This design was run with a modified .lib file in place of the original IHP SG13G2 PDK's. Gate delays, capacitances and power were changed (see the excerpt below), so these are not the results of the original IHP SG13G2. The PDK's .lef, .gds and wire RC files are unchanged.

==> src/rtl/sr04_ranger.sv <==
// HC-SR04 ultrasonic ranging front-end: periodic trigger, echo width timing,
// and width-to-centimetre conversion by repeated subtraction.
module sr04_ranger #(
  parameter int TRIG_LEN = 10,
  parameter int PERIOD   = 60000,
  parameter int TIMEOUT  = 30000,
  parameter int DIV      = 58
) (
  input  logic        clk_1m,
  input  logic        rst_n,
  input  logic        en,
  output logic        s1_trig,
  input  logic        s1_echo,
  output logic [15:0] echo_us,
  output logic [15:0] dist_cm,
  output logic        dist_vld,
  output logic        err
);

  // state   | meaning
  // IDLE    | stopped, waiting for en
  // TRIG    | trigger pin high for TRIG_LEN cycles
  // WAIT_HI | waiting for echo rise, bounded by TIMEOUT
  // MEAS    | counting echo width
  // CONV    | width / DIV, one subtraction per cycle
  // ERR     | report timeout result
  // HOLD    | idle until the period boundary
  typedef enum logic [2:0] {
    S_IDLE, S_TRIG, S_WAIT_HI, S_MEAS, S_CONV, S_ERR, S_HOLD
  } state_t;

  localparam logic [15:0] L_TRIG_END = 16'(TRIG_LEN - 1);
  localparam logic [15:0] L_PER_END  = 16'(PERIOD - 1);
  localparam logic [15:0] L_TMO      = 16'(TIMEOUT);
  localparam logic [15:0] L_TMO_END  = 16'(TIMEOUT - 1);
  localparam logic [15:0] L_DIV      = 16'(DIV);

  state_t      r_state;
  logic        r_echo_m;
  logic        r_echo_s;
  logic [15:0] r_per;
  logic [15:0] r_tmr;
  logic [15:0] r_width;
  logic [15:0] r_rem;
  logic [9:0]  r_quo;

  always_ff @(posedge clk_1m or negedge rst_n) begin
    if (!rst_n) begin
      r_echo_m <= 1'b0;
      r_echo_s <= 1'b0;
    end else begin
      r_echo_m <= s1_echo;
      r_echo_s <= r_echo_m;
    end
  end

  always_ff @(posedge clk_1m or negedge rst_n) begin
    if (!rst_n) begin
      r_state  <= S_IDLE;
      r_per    <= '0;
      r_tmr    <= '0;
      r_width  <= '0;
      r_rem    <= '0;
      r_quo    <= '0;
      s1_trig  <= 1'b0;
      echo_us  <= '0;
      dist_cm  <= '0;
      dist_vld <= 1'b0;
      err      <= 1'b0;
    end else begin
      dist_vld <= 1'b0;
      err      <= 1'b0;
      r_per    <= (r_per == L_PER_END) ? '0 : r_per + 16'd1;
      case (r_state)
        S_IDLE: begin
          r_per <= '0;
          if (en) begin
            r_state <= S_TRIG;
            s1_trig <= 1'b1;
            r_tmr   <= '0;
          end
        end
        S_TRIG: begin
          if (r_tmr == L_TRIG_END) begin
            r_state <= S_WAIT_HI;
            s1_trig <= 1'b0;
            r_tmr   <= '0;
            r_width <= '0;
          end else begin
            r_tmr <= r_tmr + 16'd1;
          end
        end
        S_WAIT_HI: begin
          if (r_echo_s) begin
            r_state <= S_MEAS;
            r_width <= 16'd1;
          end else if (r_tmr == L_TMO_END) begin
            r_state <= S_ERR;
            r_width <= '0;
          end else begin
            r_tmr <= r_tmr + 16'd1;
          end
        end
        S_MEAS: begin
          // width saturates at TIMEOUT; a still-high echo there is an error
          if (!r_echo_s) begin
            r_state <= S_CONV;
            r_rem   <= r_width;
            r_quo   <= '0;
          end else if (r_width == L_TMO) begin
            r_state <= S_ERR;
          end else begin
            r_width <= r_width + 16'd1;
          end
        end
        S_CONV: begin
          if (r_rem >= L_DIV) begin
            r_rem <= r_rem - L_DIV;
            r_quo <= r_quo + 10'd1;
          end else begin
            echo_us  <= r_width;
            dist_cm  <= {6'd0, r_quo};
            dist_vld <= 1'b1;
            r_state  <= S_HOLD;
          end
        end
        S_ERR: begin
          echo_us  <= r_width;
          dist_cm  <= 16'hFFFF;
          dist_vld <= 1'b1;
          err      <= 1'b1;
          r_state  <= S_HOLD;
        end
        S_HOLD: begin
          if (r_per == L_PER_END) begin
            if (en) begin
              r_state <= S_TRIG;
              s1_trig <= 1'b1;
              r_tmr   <= '0;
              r_per   <= '0;
            end else begin
              r_state <= S_IDLE;
            end
          end
        end
        default: r_state <= S_IDLE;
      endcase
    end
  end

endmodule

==> config.mk <==
export PLATFORM = ihp-sg13g2
export DESIGN_NAME = sr04_ranger
export DESIGN_NICKNAME = d
export VERILOG_FILES = /design/src/rtl/sr04_ranger.sv
export SDC_FILE = /design/constraint.sdc
export NUM_CORES = 1
export LEC_CHECK = 0
export BUFFER_PORTS_ARGS = -buffer_cell sg13g2_buf_2
export CAP_MARGIN = 20
export CELL_PAD_IN_SITES_DETAIL_PLACEMENT = 0
export CELL_PAD_IN_SITES_GLOBAL_PLACEMENT = 1
export CORE_MARGIN = 24
export CORE_UTILIZATION = 29
export CTS_CLUSTER_DIAMETER = 80
export DETAILED_ROUTE_END_ITERATION = 6
export LIB_FILES = /design/modified/sg13g2_stdcell_typ_1p20V_25C.lib
export PLACE_DENSITY = 0.57
export SLEW_MARGIN = 20
export SYNTH_ARGS = -nofsm -noshare
export SYNTH_HDL_FRONTEND = slang
export SYNTH_SLANG_ARGS = --single-unit
==> constraint.sdc <==
create_clock -name clk_1m -period 1.6 [get_ports clk_1m]
set_input_delay 0.48 -clock clk_1m [delete_from_list [all_inputs] [get_ports clk_1m]]
set_output_delay 0.48 -clock clk_1m [all_outputs]
set_load 0.05 [all_outputs]
==> ihp-sg13g2_excerpts/config.mk <==
# Excerpt of ihp-sg13g2/config.mk
# The design's config.mk overrides what is set with ?=.
export DONT_USE_CELLS += \
sg13g2_lgcp_1 \
sg13g2_sighold \
sg13g2_slgcp_1 \
sg13g2_dfrbp_2
export MIN_ROUTING_LAYER    ?= Metal2
export MAX_ROUTING_LAYER    ?= Metal5
==> ihp-sg13g2_excerpts/tech.lef <==
# Excerpt of ihp-sg13g2/lef/sg13g2_tech.lef
LAYER Metal2
  TYPE ROUTING ;
  DIRECTION VERTICAL ;
  PITCH 0.48 ;
  WIDTH 0.20 ;
END Metal2
LAYER Metal3
  TYPE ROUTING ;
  DIRECTION HORIZONTAL ;
  PITCH 0.42 ;
  WIDTH 0.20 ;
END Metal3
LAYER Metal4
  TYPE ROUTING ;
  DIRECTION VERTICAL ;
  PITCH 0.48 ;
  WIDTH 0.20 ;
END Metal4
LAYER Metal5
  TYPE ROUTING ;
  DIRECTION HORIZONTAL ;
  PITCH 0.42 ;
  WIDTH 0.20 ;
END Metal5
# Excerpt of ihp-sg13g2/lef/sg13g2_stdcell.lef
SITE CoreSite
  CLASS CORE ;
  SIZE 0.48 BY 3.78 ;
END CoreSite
==> ihp-sg13g2_excerpts/setRC.tcl <==
# Excerpt of ihp-sg13g2/setRC.tcl
# kohm/um and pF/um, for estimates until the routed wires are extracted.
set_layer_rc -layer Metal2 -resistance 2.53519E-03 -capacitance 1.69121E-04
set_layer_rc -layer Metal3 -resistance 1.54329E-03 -capacitance 1.82832E-04
set_layer_rc -layer Metal4 -resistance 6.31424E-04 -capacitance 1.66454E-04
set_layer_rc -layer Metal5 -resistance 6.84051E-04 -capacitance 8.57431E-05
set_wire_rc -signal -resistance 2.07259E-03 -capacitance 1.73072E-04
set_wire_rc -clock -resistance 2.48603E-03 -capacitance 1.44812E-04
==> ihp-sg13g2_excerpts/modified/cells.lib <==
/* modified .lib (not the original values) */
/* Excerpt of the modified library that the flow read. Cells: for some kinds of gate, the type with
   the most instances after synthesis (run 1). Some cells of the worst setup path after synthesis
   (run 1) are included. Delay tables are given for some arcs of that path, cut to the rows and
   columns near its slews and loads. Where several tables fit an arc's edges, the slowest sets its
   delay; tables that set no delay on this path are left out. Further tables are examples, with
   their first few index points only. Everything else is left out. */
/* /design/modified/sg13g2_stdcell_typ_1p20V_25C.lib (modified) */
library (sg13g2_stdcell_typ_1p20V_25C) {
  delay_model : table_lookup;
  capacitive_load_unit (1,pf);
  leakage_power_unit : "1pW";
  time_unit : "1ns";
  voltage_unit : "1V";
  nom_voltage : 1.2;
  power_lut_template (POWER_7x7ds1) {
    variable_1 : input_transition_time;
    variable_2 : total_output_net_capacitance;
  }
  lu_table_template (TIMING_DELAY_7x7ds1) {
    variable_1 : input_net_transition;
    variable_2 : total_output_net_capacitance;
  }
  power_lut_template (passive_POWER_7x1ds1) {
    variable_1 : input_transition_time;
  }
  cell (sg13g2_a21oi_1) {
    area : 9.072;
    cell_leakage_power : 92.7264;
    pin (Y) {
      direction : "output";
      function : "!((A1*A2)+B1)";
    }
    pin (A1) {
      direction : "input";
      capacitance : 0.00283308;
      rise_capacitance : 0.00280676;
      fall_capacitance : 0.0028594;
    }
    pin (A2) {
      direction : "input";
      capacitance : 0.00286652;
      rise_capacitance : 0.00291007;
      fall_capacitance : 0.00282297;
    }
    pin (B1) {
      direction : "input";
      capacitance : 0.00270559;
      rise_capacitance : 0.00277187;
      fall_capacitance : 0.00263932;
    }
  }
  cell (sg13g2_a22oi_1) {
    area : 10.8486;
    pin (Y) {
      direction : "output";
      function : "!((A1*A2)+(B1*B2))";
      timing () {
        related_pin : "A1";
        timing_sense : negative_unate;
        timing_type : combinational;
        when : "(A2 * B1)";
        cell_fall (TIMING_DELAY_7x7ds1) {
          index_1 ("0.0186, 0.0966, 0.174");
          index_2 ("0.001, 0.0234");
          values ( \
            "0.0480479, 0.150844", \
            "0.0821731, 0.196246", \
            "0.104184, 0.236649" \
          );
        }
      }
    }
    pin (A1) {
      direction : "input";
      capacitance : 0.00291739;
      rise_capacitance : 0.00289574;
      fall_capacitance : 0.00293905;
    }
    pin (A2) {
      direction : "input";
      capacitance : 0.00290995;
      rise_capacitance : 0.00295824;
      fall_capacitance : 0.00286167;
    }
    pin (B1) {
      direction : "input";
      capacitance : 0.0028556;
      rise_capacitance : 0.00298455;
      fall_capacitance : 0.00272666;
    }
    pin (B2) {
      direction : "input";
      capacitance : 0.00283447;
      rise_capacitance : 0.00289406;
      fall_capacitance : 0.00277488;
    }
  }
  cell (sg13g2_and2_1) {
    area : 9.072;
    cell_leakage_power : 104.584;
    pin (X) {
      direction : "output";
      function : "(A*B)";
      timing () {
        related_pin : "B";
        timing_sense : positive_unate;
        timing_type : combinational;
        cell_fall (TIMING_DELAY_7x7ds1) {
          index_1 ("0.0186, 0.0966");
          index_2 ("0.001, 0.0234, 0.039");
          values ( \
            "0.058987, 0.113246, 0.146897", \
            "0.0934713, 0.148816, 0.182605" \
          );
        }
      }
    }
    pin (A) {
      direction : "input";
      capacitance : 0.00312735;
      rise_capacitance : 0.00312958;
      fall_capacitance : 0.00312511;
    }
    pin (B) {
      direction : "input";
      capacitance : 0.00311943;
      rise_capacitance : 0.00318508;
      fall_capacitance : 0.00305377;
    }
  }
  cell (sg13g2_buf_1) {
    area : 7.2576;
    cell_leakage_power : 154.444;
    pin (X) {
      direction : "output";
      function : "A";
    }
    pin (A) {
      direction : "input";
      capacitance : 0.00298767;
      rise_capacitance : 0.0030264;
      fall_capacitance : 0.00294895;
    }
  }
  cell (sg13g2_buf_4) {
    area : 14.5152;
    pin (X) {
      direction : "output";
      function : "A";
      timing () {
        related_pin : "A";
        timing_sense : positive_unate;
        timing_type : combinational;
        cell_rise (TIMING_DELAY_7x7ds1) {
          index_1 ("0.0186, 0.0966, 0.174");
          index_2 ("0.001, 0.0936, 0.156");
          values ( \
            "0.0467694, 0.0966715, 0.125726", \
            "0.0742909, 0.124974, 0.153877", \
            "0.0937655, 0.14608, 0.174872" \
          );
        }
      }
    }
    pin (A) {
      direction : "input";
      capacitance : 0.00488684;
      rise_capacitance : 0.00509414;
      fall_capacitance : 0.00467955;
    }
  }
  cell (sg13g2_dfrbpq_1) {
    area : 48.9888;
    cell_leakage_power : 403.308;
    pin (Q) {
      direction : "output";
      function : "IQ";
      timing () {
        related_pin : "CLK";
        timing_sense : non_unate;
        timing_type : rising_edge;
        cell_rise (TIMING_DELAY_7x7ds1) {
          index_1 ("0.0186, 0.0966, 0.174");
          index_2 ("0.001, 0.0234");
          values ( \
            "0.137555, 0.194969", \
            "0.170617, 0.228538", \
            "0.193206, 0.25102" \
          );
        }
      }
    }
    pin (CLK) {
      direction : "input";
      capacitance : 0.00238192;
      rise_capacitance : 0.00255364;
      fall_capacitance : 0.00218159;
      internal_power () {
        rise_power (passive_POWER_7x1ds1) {
          index_1 ("0.0186, 0.0966, 0.174");
          values ( \
            "0.0217622, 0.0210012, 0.0210532" \
          );
        }
      }
    }
    pin (D) {
      direction : "input";
      capacitance : 0.00122087;
      rise_capacitance : 0.0012122;
      fall_capacitance : 0.00122956;
    }
    pin (RESET_B) {
      direction : "input";
      capacitance : 0.00437453;
      rise_capacitance : 0.00438307;
      fall_capacitance : 0.00436741;
    }
    ff (IQ,IQN) {
      clear : "RESET_B'";
      clocked_on : "CLK";
      next_state : "D";
    }
  }
  cell (sg13g2_inv_1) {
    area : 5.4432;
    cell_leakage_power : 44.1022;
    pin (Y) {
      direction : "output";
      function : "!(A)";
      timing () {
        related_pin : "A";
        timing_sense : negative_unate;
        timing_type : combinational;
        cell_rise (TIMING_DELAY_7x7ds1) {
          index_1 ("0.0186, 0.0966");
          index_2 ("0.001, 0.0234, 0.039");
          values ( \
            "0.0220042, 0.0908397, 0.137107", \
            "0.0426217, 0.136296, 0.184406" \
          );
        }
      }
    }
    pin (A) {
      direction : "input";
      capacitance : 0.00324022;
      rise_capacitance : 0.0032987;
      fall_capacitance : 0.00318175;
    }
  }
  cell (sg13g2_mux2_1) {
    area : 18.144;
    cell_leakage_power : 165.047;
    pin (X) {
      direction : "output";
      function : "(!S*A0)+(S*A1)";
      timing () {
        related_pin : "S";
        timing_sense : negative_unate;
        timing_type : combinational;
        when : "(A0 * !A1)";
        cell_rise (TIMING_DELAY_7x7ds1) {
          index_1 ("0.0186, 0.0966");
          index_2 ("0.001, 0.0234");
          values ( \
            "0.123651, 0.19774", \
            "0.159283, 0.233484" \
          );
        }
      }
    }
    pin (A0) {
      direction : "input";
      capacitance : 0.00278055;
      rise_capacitance : 0.00282301;
      fall_capacitance : 0.00273808;
    }
    pin (A1) {
      direction : "input";
      capacitance : 0.00288461;
      rise_capacitance : 0.0029269;
      fall_capacitance : 0.00284232;
    }
    pin (S) {
      direction : "input";
      capacitance : 0.00505031;
      rise_capacitance : 0.00509659;
      fall_capacitance : 0.00500403;
    }
  }
  cell (sg13g2_nand2_1) {
    area : 7.2576;
    cell_leakage_power : 60.1217;
    pin (Y) {
      direction : "output";
      function : "!(A*B)";
    }
    pin (A) {
      direction : "input";
      capacitance : 0.0031168;
      rise_capacitance : 0.00316185;
      fall_capacitance : 0.00307176;
    }
    pin (B) {
      direction : "input";
      capacitance : 0.00321637;
      rise_capacitance : 0.00334371;
      fall_capacitance : 0.00308902;
    }
  }
  cell (sg13g2_nand4_1) {
    area : 10.8864;
    pin (Y) {
      direction : "output";
      function : "!(A*B*C*D)";
      timing () {
        related_pin : "C";
        timing_sense : negative_unate;
        timing_type : combinational;
        cell_fall (TIMING_DELAY_7x7ds1) {
          index_1 ("0.0186, 0.0966");
          index_2 ("0.001, 0.0234, 0.039");
          values ( \
            "0.061768, 0.200549, 0.296104", \
            "0.0817752, 0.22394, 0.31982" \
          );
        }
      }
    }
    pin (A) {
      direction : "input";
      capacitance : 0.00310071;
      rise_capacitance : 0.00313467;
      fall_capacitance : 0.00306675;
    }
    pin (B) {
      direction : "input";
      capacitance : 0.00325117;
      rise_capacitance : 0.00335554;
      fall_capacitance : 0.00314679;
    }
    pin (C) {
      direction : "input";
      capacitance : 0.0032714;
      rise_capacitance : 0.00338949;
      fall_capacitance : 0.0031533;
    }
    pin (D) {
      direction : "input";
      capacitance : 0.00323929;
      rise_capacitance : 0.00337097;
      fall_capacitance : 0.00310761;
    }
  }
  cell (sg13g2_nor2_1) {
    area : 7.2576;
    cell_leakage_power : 81.265;
    pin (Y) {
      direction : "output";
      function : "!(A+B)";
      timing () {
        related_pin : "A";
        timing_sense : negative_unate;
        timing_type : combinational;
        cell_rise (TIMING_DELAY_7x7ds1) {
          index_1 ("0.0186, 0.0966");
          index_2 ("0.001, 0.0234, 0.039");
          values ( \
            "0.0364947, 0.150438, 0.228546", \
            "0.0570812, 0.177515, 0.255885" \
          );
        }
      }
      internal_power () {
        related_pin : "B";
        rise_power (POWER_7x7ds1) {
          index_1 ("0.0186, 0.0966, 0.174");
          index_2 ("0.001, 0.0234");
          values ( \
            "0.00382171, 0.00453653", \
            "0.00367899, 0.00410317", \
            "0.00394263, 0.00406532" \
          );
        }
      }
    }
    pin (A) {
      direction : "input";
      capacitance : 0.00294946;
      rise_capacitance : 0.00292181;
      fall_capacitance : 0.0029771;
    }
    pin (B) {
      direction : "input";
      capacitance : 0.00283149;
      rise_capacitance : 0.00290299;
      fall_capacitance : 0.00275998;
    }
  }
  cell (sg13g2_o21ai_1) {
    area : 9.072;
    cell_leakage_power : 84.8488;
    pin (Y) {
      direction : "output";
      function : "!((A1+A2)*B1)";
      timing () {
        related_pin : "A1";
        timing_sense : negative_unate;
        timing_type : combinational;
        cell_rise (TIMING_DELAY_7x7ds1) {
          index_1 ("0.0186, 0.0966");
          index_2 ("0.001, 0.0234, 0.039");
          values ( \
            "0.0461206, 0.154303, 0.228379", \
            "0.0657903, 0.176662, 0.250934" \
          );
        }
      }
      internal_power () {
        related_pin : "B1";
        rise_power (POWER_7x7ds1) {
          index_1 ("0.0186, 0.0966");
          index_2 ("0.001, 0.0234");
          values ( \
            "0.00264099, 0.00344187", \
            "0.00240182, 0.0030738" \
          );
        }
      }
    }
    pin (A1) {
      direction : "input";
      capacitance : 0.00370871;
      rise_capacitance : 0.0038106;
      fall_capacitance : 0.00360681;
    }
    pin (A2) {
      direction : "input";
      capacitance : 0.00367466;
      rise_capacitance : 0.00388029;
      fall_capacitance : 0.00346903;
    }
    pin (B1) {
      direction : "input";
      capacitance : 0.00353059;
      rise_capacitance : 0.00362958;
      fall_capacitance : 0.0034316;
    }
  }
  cell (sg13g2_or2_1) {
    area : 9.072;
    cell_leakage_power : 152.81;
    pin (X) {
      direction : "output";
      function : "(A+B)";
      timing () {
        related_pin : "A";
        timing_sense : positive_unate;
        timing_type : combinational;
        cell_rise (TIMING_DELAY_7x7ds1) {
          index_1 ("0.0186, 0.0966, 0.174");
          index_2 ("0.001, 0.0234, 0.039");
          values ( \
            "0.052421, 0.113777, 0.15417", \
            "0.0869833, 0.148826, 0.189268", \
            "0.109272, 0.171924, 0.212327" \
          );
        }
      }
    }
    pin (A) {
      direction : "input";
      capacitance : 0.0021725;
      rise_capacitance : 0.00216418;
      fall_capacitance : 0.00218081;
    }
    pin (B) {
      direction : "input";
      capacitance : 0.00202147;
      rise_capacitance : 0.00206708;
      fall_capacitance : 0.00197584;
    }
  }
  cell (sg13g2_xnor2_1) {
    area : 14.5152;
    cell_leakage_power : 181.133;
    pin (Y) {
      direction : "output";
      function : "!(A^B)";
      timing () {
        related_pin : "A";
        timing_sense : non_unate;
        timing_type : combinational;
        cell_rise (TIMING_DELAY_7x7ds1) {
          index_1 ("0.0186, 0.0966");
          index_2 ("0.001, 0.0234");
          values ( \
            "0.0592917, 0.203192", \
            "0.0893122, 0.238255" \
          );
        }
      }
    }
    pin (A) {
      direction : "input";
      capacitance : 0.00640884;
      rise_capacitance : 0.00644668;
      fall_capacitance : 0.006371;
    }
    pin (B) {
      direction : "input";
      capacitance : 0.00580067;
      rise_capacitance : 0.00582496;
      fall_capacitance : 0.00577639;
    }
  }
}
The following results are with the modified .lib, not the original.
### Use of the excerpt's cells after synthesis (run 1)

Cells by type
* dfrbpq_1: number 108, total area 5290.8 um^2
* o21ai_1: number 94, total area 852.8 um^2
* nor2_1: number 70, total area 508.0 um^2
* nand2_1: number 54, total area 391.9 um^2
* inv_1: number 31, total area 168.7 um^2
* buf_1: number 29, total area 210.5 um^2
* a21oi_1: number 27, total area 244.9 um^2
* nand4_1: number 17, total area 185.1 um^2
* a22oi_1: number 15, total area 162.7 um^2
* mux2_1: number 12, total area 217.7 um^2
* or2_1: number 11, total area 99.8 um^2
* and2_1: number 9, total area 81.6 um^2
* xnor2_1: number 8, total area 116.1 um^2
* buf_4: number 5, total area 72.6 um^2
* other types (22): number 157, total area 1778.1 um^2
* all cells: number 647, total area 10381.4 um^2

### Slew, load and delay along the worst setup path after synthesis (run 1)

No wires, ideal clock.

* kind: input-to-reg
* input arrival: 0.4800 ns

Arcs
* and2_1: arc B->X, edge in and out fall->fall, input transition 0.0000 ns, fanout 1, output load 0.0036 pF, arc delay 0.0570 ns
* o21ai_1: arc A1->Y, edge in and out fall->rise, input transition 0.0225 ns, fanout 1, output load 0.0029 pF, arc delay 0.0563 ns
* a22oi_1: arc A1->Y, edge in and out rise->fall, input transition 0.0461 ns, fanout 2, output load 0.0065 pF, arc delay 0.0863 ns
* o21ai_1: arc B1->Y, edge in and out fall->rise, input transition 0.0829 ns, fanout 2, output load 0.0082 pF, arc delay 0.0524 ns
* buf_4: arc A->X, edge in and out rise->rise, input transition 0.0818 ns, fanout 10, output load 0.0360 pF, arc delay 0.0882 ns
* nand4_1: arc C->Y, edge in and out rise->fall, input transition 0.0358 ns, fanout 1, output load 0.0050 pF, arc delay 0.0911 ns
* mux2_1: arc S->X, edge in and out fall->rise, input transition 0.0810 ns, fanout 1, output load 0.0012 pF, arc delay 0.1529 ns

* data arrival time: 1.0642 ns
* required time: 1.4959 ns
* setup slack: 0.4316 ns

The following results are with the modified .lib, not the original.
==> metrics, run 1 <==
initial antenna violation count 0; pwr dens between 900 and 1000 nW/µm²; Port Buf Inserts 38; r2r setup slk 0.16 ns; Detailed Route Iter0 Violations around 210; Register-to-Register Path Depth 8; commonest register cell after synthesis dfrbpq_1; crit share post-route 90.29%; H-Tree Depth 4; crit-path most repeated cell buf_2; Fin Setup TNS 0 ns; vias in the first global route a little under 5000; Routed WL per cell around 28 µm; TritonCTS Buffers 17; first-pass GRT wire length approximately 32 mm; final-report hold violation count 0; top cells by area, synth dfrbpq_1 (51%), o21ai_1 (8.2%), nor2_1 (4.9%); slowest stage delay, CP between 0.2 and 0.25 ns; synthesized flop and latch total between 100 and 150; I/O pin cnt 39; Yosys warning count 1; worst-path cell chain or4_1, nor4_2, a21oi_2, o21ai_1, buf_2, buf_2, nand3_1, a21o_1; Simple-Gate Fraction of Synth Area a little under a quarter; highest clock rate around 0.69 GHz; cell with the most instances after synthesis dfrbpq_1; status finished with violations; mux cell area share after synthesis 2.097%; WHS Path Cells 0; via count 4745; Post-Synthesis Cells about 650; Slew HR between 80% and 90%; DR DRC count 0; Initial Utilization between 20% and 30%; CTS tree done; Longest Clk Path Bufs 2; crit path capture type flop; max-fanout violation count 1; height of the die 237.2 µm; n_diodes 0; TAP cells 0; post-synth top area share approximately 51%; final std cells w/o fill around 730; largest net degree at the start of global routing 17; Net count, final 730; WS Path Type reg -> reg; area leader, netlist dfrbpq_1; site row count 49; total gr overflow 0; average cell area after synthesis roughly 16 µm²; Layout area overhead 11.87%; P_leak approximately 1.5 µW; Hold EP r_echo_s; Worst setup SP type flop; Clock Tree Root buf_8; post-synthesis xor/xnor area fraction around 2.2%; dpl cell area 10840 µm²; Via density between 6 and 7; final setup fails 0; hold_buf cts 0; Final Max Tran Viols 0; Die Wd 237.2 µm; layout cell share with drive strength beyond 1 a little over a tenth; setup bufs post-CTS 0; r2r endpoint r_width[13]; clock-pin slew on the worst setup and hold paths 0.02 ns; Slowest cell on crit path or4_1; post-synth net total approximately 650; post-synthesis sequential area ratio around half; post_cts resized 0; Final Instance Area 11610 µm²; CP delay by family, top simple AND/OR/NAND/NOR gates; placed instance count slightly above 700; Post-synth top cells dfrbpq_1 (108), o21ai_1 (94), nor2_1 (70); clock insertion delay at the later pin of the skew report about 0.23 ns; Max IR drop VDD 8.919 mV; Hold Crit Start r_echo_m; largest family of logic cells by synthesized area simple AND/OR/NAND/NOR gates; Hold Crit Class reg -> reg; core box area about 35000 µm²; clk_skew about 0.023 ns; arrival time at the worst endpoint approximately 1.6 ns; failing checks max-fanout violations; WP data required between 1.5 and 2 ns; RSZ-0062 raised after global routing false; synth unique cells 36; Worst Tran Pin Value about 0.35 ns; Post-DRT Antenna Nets 0; Post-Route WL 20.26 mm; compound-gate portion of the synthesized area roughly 15%; GP Congestion around 0.46; worst-path fanout max 8; die area around 56000 µm²; minimum clock period 1.445 ns; DR pass1 iterations 4; # clock sinks between 100 and 150; RR Startpoint r_tmr[4]; all-layer global routing usage under 10%; post-layout total power 10810 µW; Mapped Area around 10000 µm²; hold_ws 0.1663 ns; post-DP HPWL ~15 mm; crit path buf inv count 2; max cap viols 0
[worst max-delay path by stage]
stage,from,slack [ns],end,cells after the start
global placement,en,0.20,r_width[6],9
finish,r_tmr[4],0.16,r_width[13],8
CTS,r_tmr[4],0.14,r_width[13],8
floorplan,en,0.43,r_state[2],7
detailed placement,r_tmr[4],0.14,r_width[4],8
global route,r_tmr[4],0.06,r_width[5],8
[through the flow]
stage / util, % / setup slack (ns)
5_1_grt: 33.16 / 0.06201
3_5_place_dp: 30.93 / 0.1417
4_1_cts: 33.16 / 0.1363
3_3_place_gp: 30.93 / 0.2029
2_1_floorplan: - / 0.4316
6_report: 33.16 / 0.1553
[sequential cells by signal (all words and copies together) (netlist names), 3 cells and up]
signal / flops
r_state: 3
r_width: 16
r_per: 16
dist_cm: 11
r_tmr: 16
r_rem: 15
r_quo: 10
echo_us: 16
[metal layers]
metal	track usage [%]	vias to the layer above	wire length [µm]
Metal5	0	-	0
Metal4	0.007837	0	400
Metal3	7.965	65	9185
Metal2	12.15	2187	10670
Metal1	-	2493	-
[area by class of cell]
type / instances / area, µm²
multi-input cells: 461 / 4509
flip-flops and latches: 108 / 5291
repair buffers: 106 / 860.0
inverters: 32 / 176.0
fillers: 2315 / 23410
clock buffers: 21 / 778.4
[placed cells by master (no fill, tap or decap), types with 9 or more instances in the layout]
cell      count
and2_1        9
dfrbpq_1    108
a21oi_1      27
inv_1        31
nand3_1      28
a22oi_1      15
nand2b_1     17
nor2_1       70
or2_1        11
nand4_1      17
a21o_1       20
buf_16       16
o21ai_1      94
nand2_1      54
nor3_1       18
mux2_1       12
buf_2        46
buf_1        63
[power breakdown]
part | switching (µW) | internal [µW]
registers | 1.74 | 7060
logic | 38.0 | 20.2
clock network | 828 | 2850
total | 868 | 9940
[cell families (layout without fill, tap and decap cells)]
kind of cell    Yosys count  after routing
simple gates            272            272
mux                      12             12
compound gates          161            161
buf+inv                  78            159
xor+xnor                 16             16
flops                   108            108
No activity file was read; power rests on OpenSTA's default activity.
==> run 2: changes to the inputs <==
Settings changed: BUFFER_PORTS_ARGS -buffer_cell sg13g2_buf_2 to -buffer_cell sg13g2_buf_4.
The following results are with the modified .lib, not the original.
==> metrics, run 2 (synthesis gave the netlist of run 1 again) <==
status finished with violations; failing checks max-fanout violations; first-pass GRT wire length around 32 mm; post_cts resized 0; Final Instance Area 11810 µm²; dpl cell area 11030 µm²; CP delay by family, top simple AND/OR/NAND/NOR gates; Worst setup SP type flop; crit path buf inv count 2; n_diodes 0; GP Congestion between 0.4 and 0.5; TAP cells 0; # clock sinks 108; Fillers 2284; setup bufs post-CTS 0; via count around 4700; Slew HR 85.23%; Register-to-Register Path Depth 8; wl on Metal2 roughly 11 mm; Layout Utilization about a third; post-layout total power 10800 µW; clock insertion delay at the later pin of the skew report between 0.2 and 0.25 ns; DR DRC count 0; Net count, final roughly 730; Final Max Tran Viols 0; Via density approximately 6.5; clock-pin slew on the worst setup and hold paths around 0.020 ns; Metal4 wire len between 200 and 250 µm; Fin Setup TNS 0 ns; site row count 49; final setup fails 0; crit share post-route 89.87%; die area ~56000 µm²; most frequent cells in the layout dfrbpq_1 (108), o21ai_1 (94), nor2_1 (70); Hold Crit Start r_echo_m; all-layer global routing usage under 10%; Post-DRT Antenna Nets 0; WS Path Type reg -> reg; Metal3 wire len between 9 and 10 mm; worst-path fanout max 8; final std cells w/o fill just over 700; RSZ-0062 raised after global routing false; max-fanout violation count 1; WHS Path Cells 0; Worst Tran Pin Value 0.3703 ns; commonest non-fill, non-tap cell in the layout dfrbpq_1; minimum clock period ~1.4 ns; core box area around 35000 µm²; largest net degree at the start of global routing 17; H-Tree Depth 4; pwr dens 914.5 nW/µm²; WP data required between 1.5 and 2 ns; Clock Tree Root buf_8; Max IR drop VDD approximately 11 mV; RR Startpoint r_tmr[4]; initial antenna violation count 0; slowest stage delay, CP about 0.24 ns; r2r endpoint r_width[14]; arrival time at the worst endpoint approximately 1.6 ns; Layout area overhead 13.72%; P_leak 1.519 µW; TritonCTS Buffers 17; final-report hold violation count 0; placed instance count between 700 and 800; Die Wd about 240 µm; Post-Route WL 20.35 mm; Initial Utilization 29.64%; clk_skew approximately 0.0072 ns; crit path capture type flop; Slowest cell on crit path or4_1; Hold EP r_echo_s; total gr overflow 0; Hold Crit Class reg -> reg; height of the die between 200 and 250 µm; post-DP HPWL ~15 mm; CTS tree done; layout cell share with drive strength beyond 1 approximately a tenth; hold_buf cts 0; max cap viols 0; r2r setup slk between 0.15 and 0.2 ns; highest clock rate just under 0.7 GHz; Routed WL per cell about 28 µm; Detailed Route Iter0 Violations roughly 190; vias in the first global route a little under 5000; Port Buf Inserts 38; worst-path cell chain or4_1, nor4_2, a21oi_2, o21ai_1, buf_2, buf_1, nand3_1, a21o_1; DR pass1 iterations 4; Longest Clk Path Bufs 2; I/O pin cnt 39
[run 2: cell count changes in the layout (fill, tap and decap cells not counted)]
cell,delta
buf_2,-38
buf_4,+37
[run 2: metal layers]
layer,track usage (%),vias to the layer above,share of wire (%)
Metal1,-,2483,-
Metal2,11.88,2202,53
Metal3,8.273,62,46
Metal4,0.03918,0,1.1
Metal5,0,-,0
[run 2: how the worst max path moves through the flow]
stage	start	end	slack [ns]	depth (start not counted)
floorplan	en	r_state[2]	0.43	7
global placement	en	r_width[15]	0.21	9
detailed placement	r_tmr[4]	r_width[14]	0.16	8
CTS	r_tmr[4]	r_width[9]	0.15	8
global route	r_tmr[4]	r_width[9]	0.06	8
finish	r_tmr[4]	r_width[14]	0.16	8
[run 2: metrics by stage]
stage               hold WS [ns]  setup slack [ns]
CTS                       0.1695            0.1544
global route              0.1741           0.05755
finish                    0.1694            0.1621
global placement          0.1626            0.2139
floorplan                 0.1604            0.4316
detailed placement        0.1645            0.1604
[run 2: final cells by class]
type                    count  area, µm²  area share (%)
inverters                  32      176.0           1.491
repair buffers            105       1052           8.913
flip-flops and latches    108       5291           44.81
clock buffers              21      778.4           6.593
multi-input cells         461       4509           38.19
[run 2: where the power goes]
group	switching [µW]	internal (µW)	total (µW)
Combinational	38.2	23.7	62.0
Sequential	1.80	7060	7070
Clock	817	2850	3670
==> run 3: changes to the inputs <==
Settings changed: PLACE_DENSITY 0.57 to 0.59.
Clock period 1.6 ns to 1.2 ns, I/O delays scaled along.
The following results are with the modified .lib, not the original.
==> metrics, run 3 (synthesis gave the netlist of run 1 again) <==
status finished with violations; failing checks max-fanout violations; GP Congestion about 0.47; crit share post-route a little over nine tenths; largest net degree at the start of global routing 17; arrival time at the worst endpoint around 1.3 ns; TAP cells 0; worst-path fanout max 7; Slew HR 90.54%; I/O pin cnt 39; pre-CTS WS ~0.021 ns; DR DRC count 0; all-layer global routing usage just over 5%; clock-pin slew on the worst setup and hold paths ~0.020 ns; Routed WL per cell around 26 µm; sequential cell area 5294 µm²; Post-DRT Antenna Nets 0; Die Wd 237.2 µm; total gr overflow 0; minimum clock period roughly 1.2 ns; Multi-input gate area ~4500 µm²; Worst setup SP type flop; WHS Path Cells 0; WP depth 7; RSZ-0062 raised after global routing true; final std cells w/o fill ~810; clk_skew between 0.015 and 0.02 ns; CP delay by family, top simple AND/OR/NAND/NOR gates; Post-Route WL 21.04 mm; initial antenna violation count 0; n_diodes 0; pwr dens 1149 nW/µm²; sequential power share 65.4%; commonest non-fill, non-tap cell in the layout buf_1; max-fanout violation count 1; vias in the first global route 5082; Hold Crit Class reg -> reg; P_leak approximately 1.5 µW; core box area about 35000 µm²; r2r setup slk 0.03 ns; Final Max Tran Viols 0; # clock sinks approximately 110; WS Path Type reg -> reg; Layout area overhead 20.78%; Longest Clk Path Bufs 2; Max IR drop VDD 8.669 mV; first-pass GRT wire length 33.18 mm; post-DP HPWL roughly 16 mm; combinational power share 0.6%; Register-to-Register Path Depth 7; highest clock rate 0.8569 GHz; site row count around 50; TritonCTS Buffers 17; Detailed Route Iter0 Violations roughly 230; WP data required around 1.3 ns; switching part of the total power under 10%; via count around 5000; Net count, final between 800 and 900; crit path capture type flop; placed instance count 770; switching power between 1000 and 1500 µW; slowest stage delay, CP 0.21 ns; layout cell share with drive strength beyond 1 between 10 and 15%; height of the die approximately 240 µm; crit path buf inv count 1; clock insertion delay at the later pin of the skew report between 0.2 and 0.25 ns; die area about 56000 µm²; worst-path cell chain or4_1, nor4_2, a21oi_2, o21ai_1, buf_4, and4_1, a21o_1; Via density 6.176; Initial Utilization ~30%; DR pass1 iterations 4; clock network power share ~34%; Clock Tree Root buf_8; Port Buf Inserts 38; Worst Tran Pin Value ~0.24 ns; CTS tree done; most frequent cells in the layout buf_1 (123), dfrbpq_1 (106), o21ai_1 (94); final-report hold violation count 0; final setup fails 0; max cap viols 0; Fillers between 2000 and 2500; P_int about 13000 µW; PnR worst setup slack 0.03300 ns; H-Tree Depth 4; Slowest cell on crit path or4_1
run 3: cell types whose count changed in the layout (fill, tap and decap cells not counted), sizes merged:
| cell | delta |
|---|---|
| buf | +79 |
run 3: final timing paths:
kind,start,end
setup / recovery,r_tmr[9],r_state[0]
hold reg to reg,r_echo_m,r_echo_s
min in group asynchronous,rst_n,r_width[1]
setup reg to reg,r_tmr[9],r_state[0]
max in group asynchronous,rst_n,r_rem[5]
hold / removal,r_echo_m,r_echo_s
run 3: what timing repair did:
action                     in CTS  in global routing
setup endpoints to repair      11                 35
setup buffers                  11                  7
pin swaps                       3                 17
hold buffers                    0                  0
resized for setup               1                 16
run 3: area by class of cell:
cell class | count | share of cell area [%]
repair buffers | 184 | 13.96
multi-input cells | 461 | 36.20
inverters | 32 | 1.404
flip-flops and latches | 108 | 42.22
clock buffers | 21 | 6.208
run 3: through the flow:
step | power, µW | TNS [ns] | hold WS, ns | util, % | cell area [µm²]
floorplan | 9485 | 0 | 0.1604 | - | 10380
global placement | 9563 | 0 | 0.1629 | 33.01 | 11560
detailed placement | 9564 | 0 | 0.1645 | 33.01 | 11560
CTS | 14490 | 0 | 0.1775 | 35.47 | 12420
global route | 14640 | -0.6926 | 0.1765 | 35.80 | 12540
finish | 14410 | 0 | 0.1686 | 35.80 | 12540
run 3: power groups by stage:
stage | sequential (µW) | combinational, µW | clock (µW)
3_3_place_gp | 9470 | 88.4 | 0
3_5_place_dp | 9470 | 89.4 | 0
4_1_cts | 9420 | 89.5 | 4990
5_1_grt | 9410 | 95.8 | 5130
2_1_floorplan | 9480 | 6.29 | 0
6_report | 9420 | 86.4 | 4900
run 3: layer usage:
layer	vias to the layer above	global-route usage (%)	wire length, µm	share of wire (%)
Metal1	2640	-	-	-
Metal4	0	0.05486	380	1.8
Metal3	77	8.021	9171	44
Metal5	-	0	0	0
Metal2	2261	12.82	11480	55
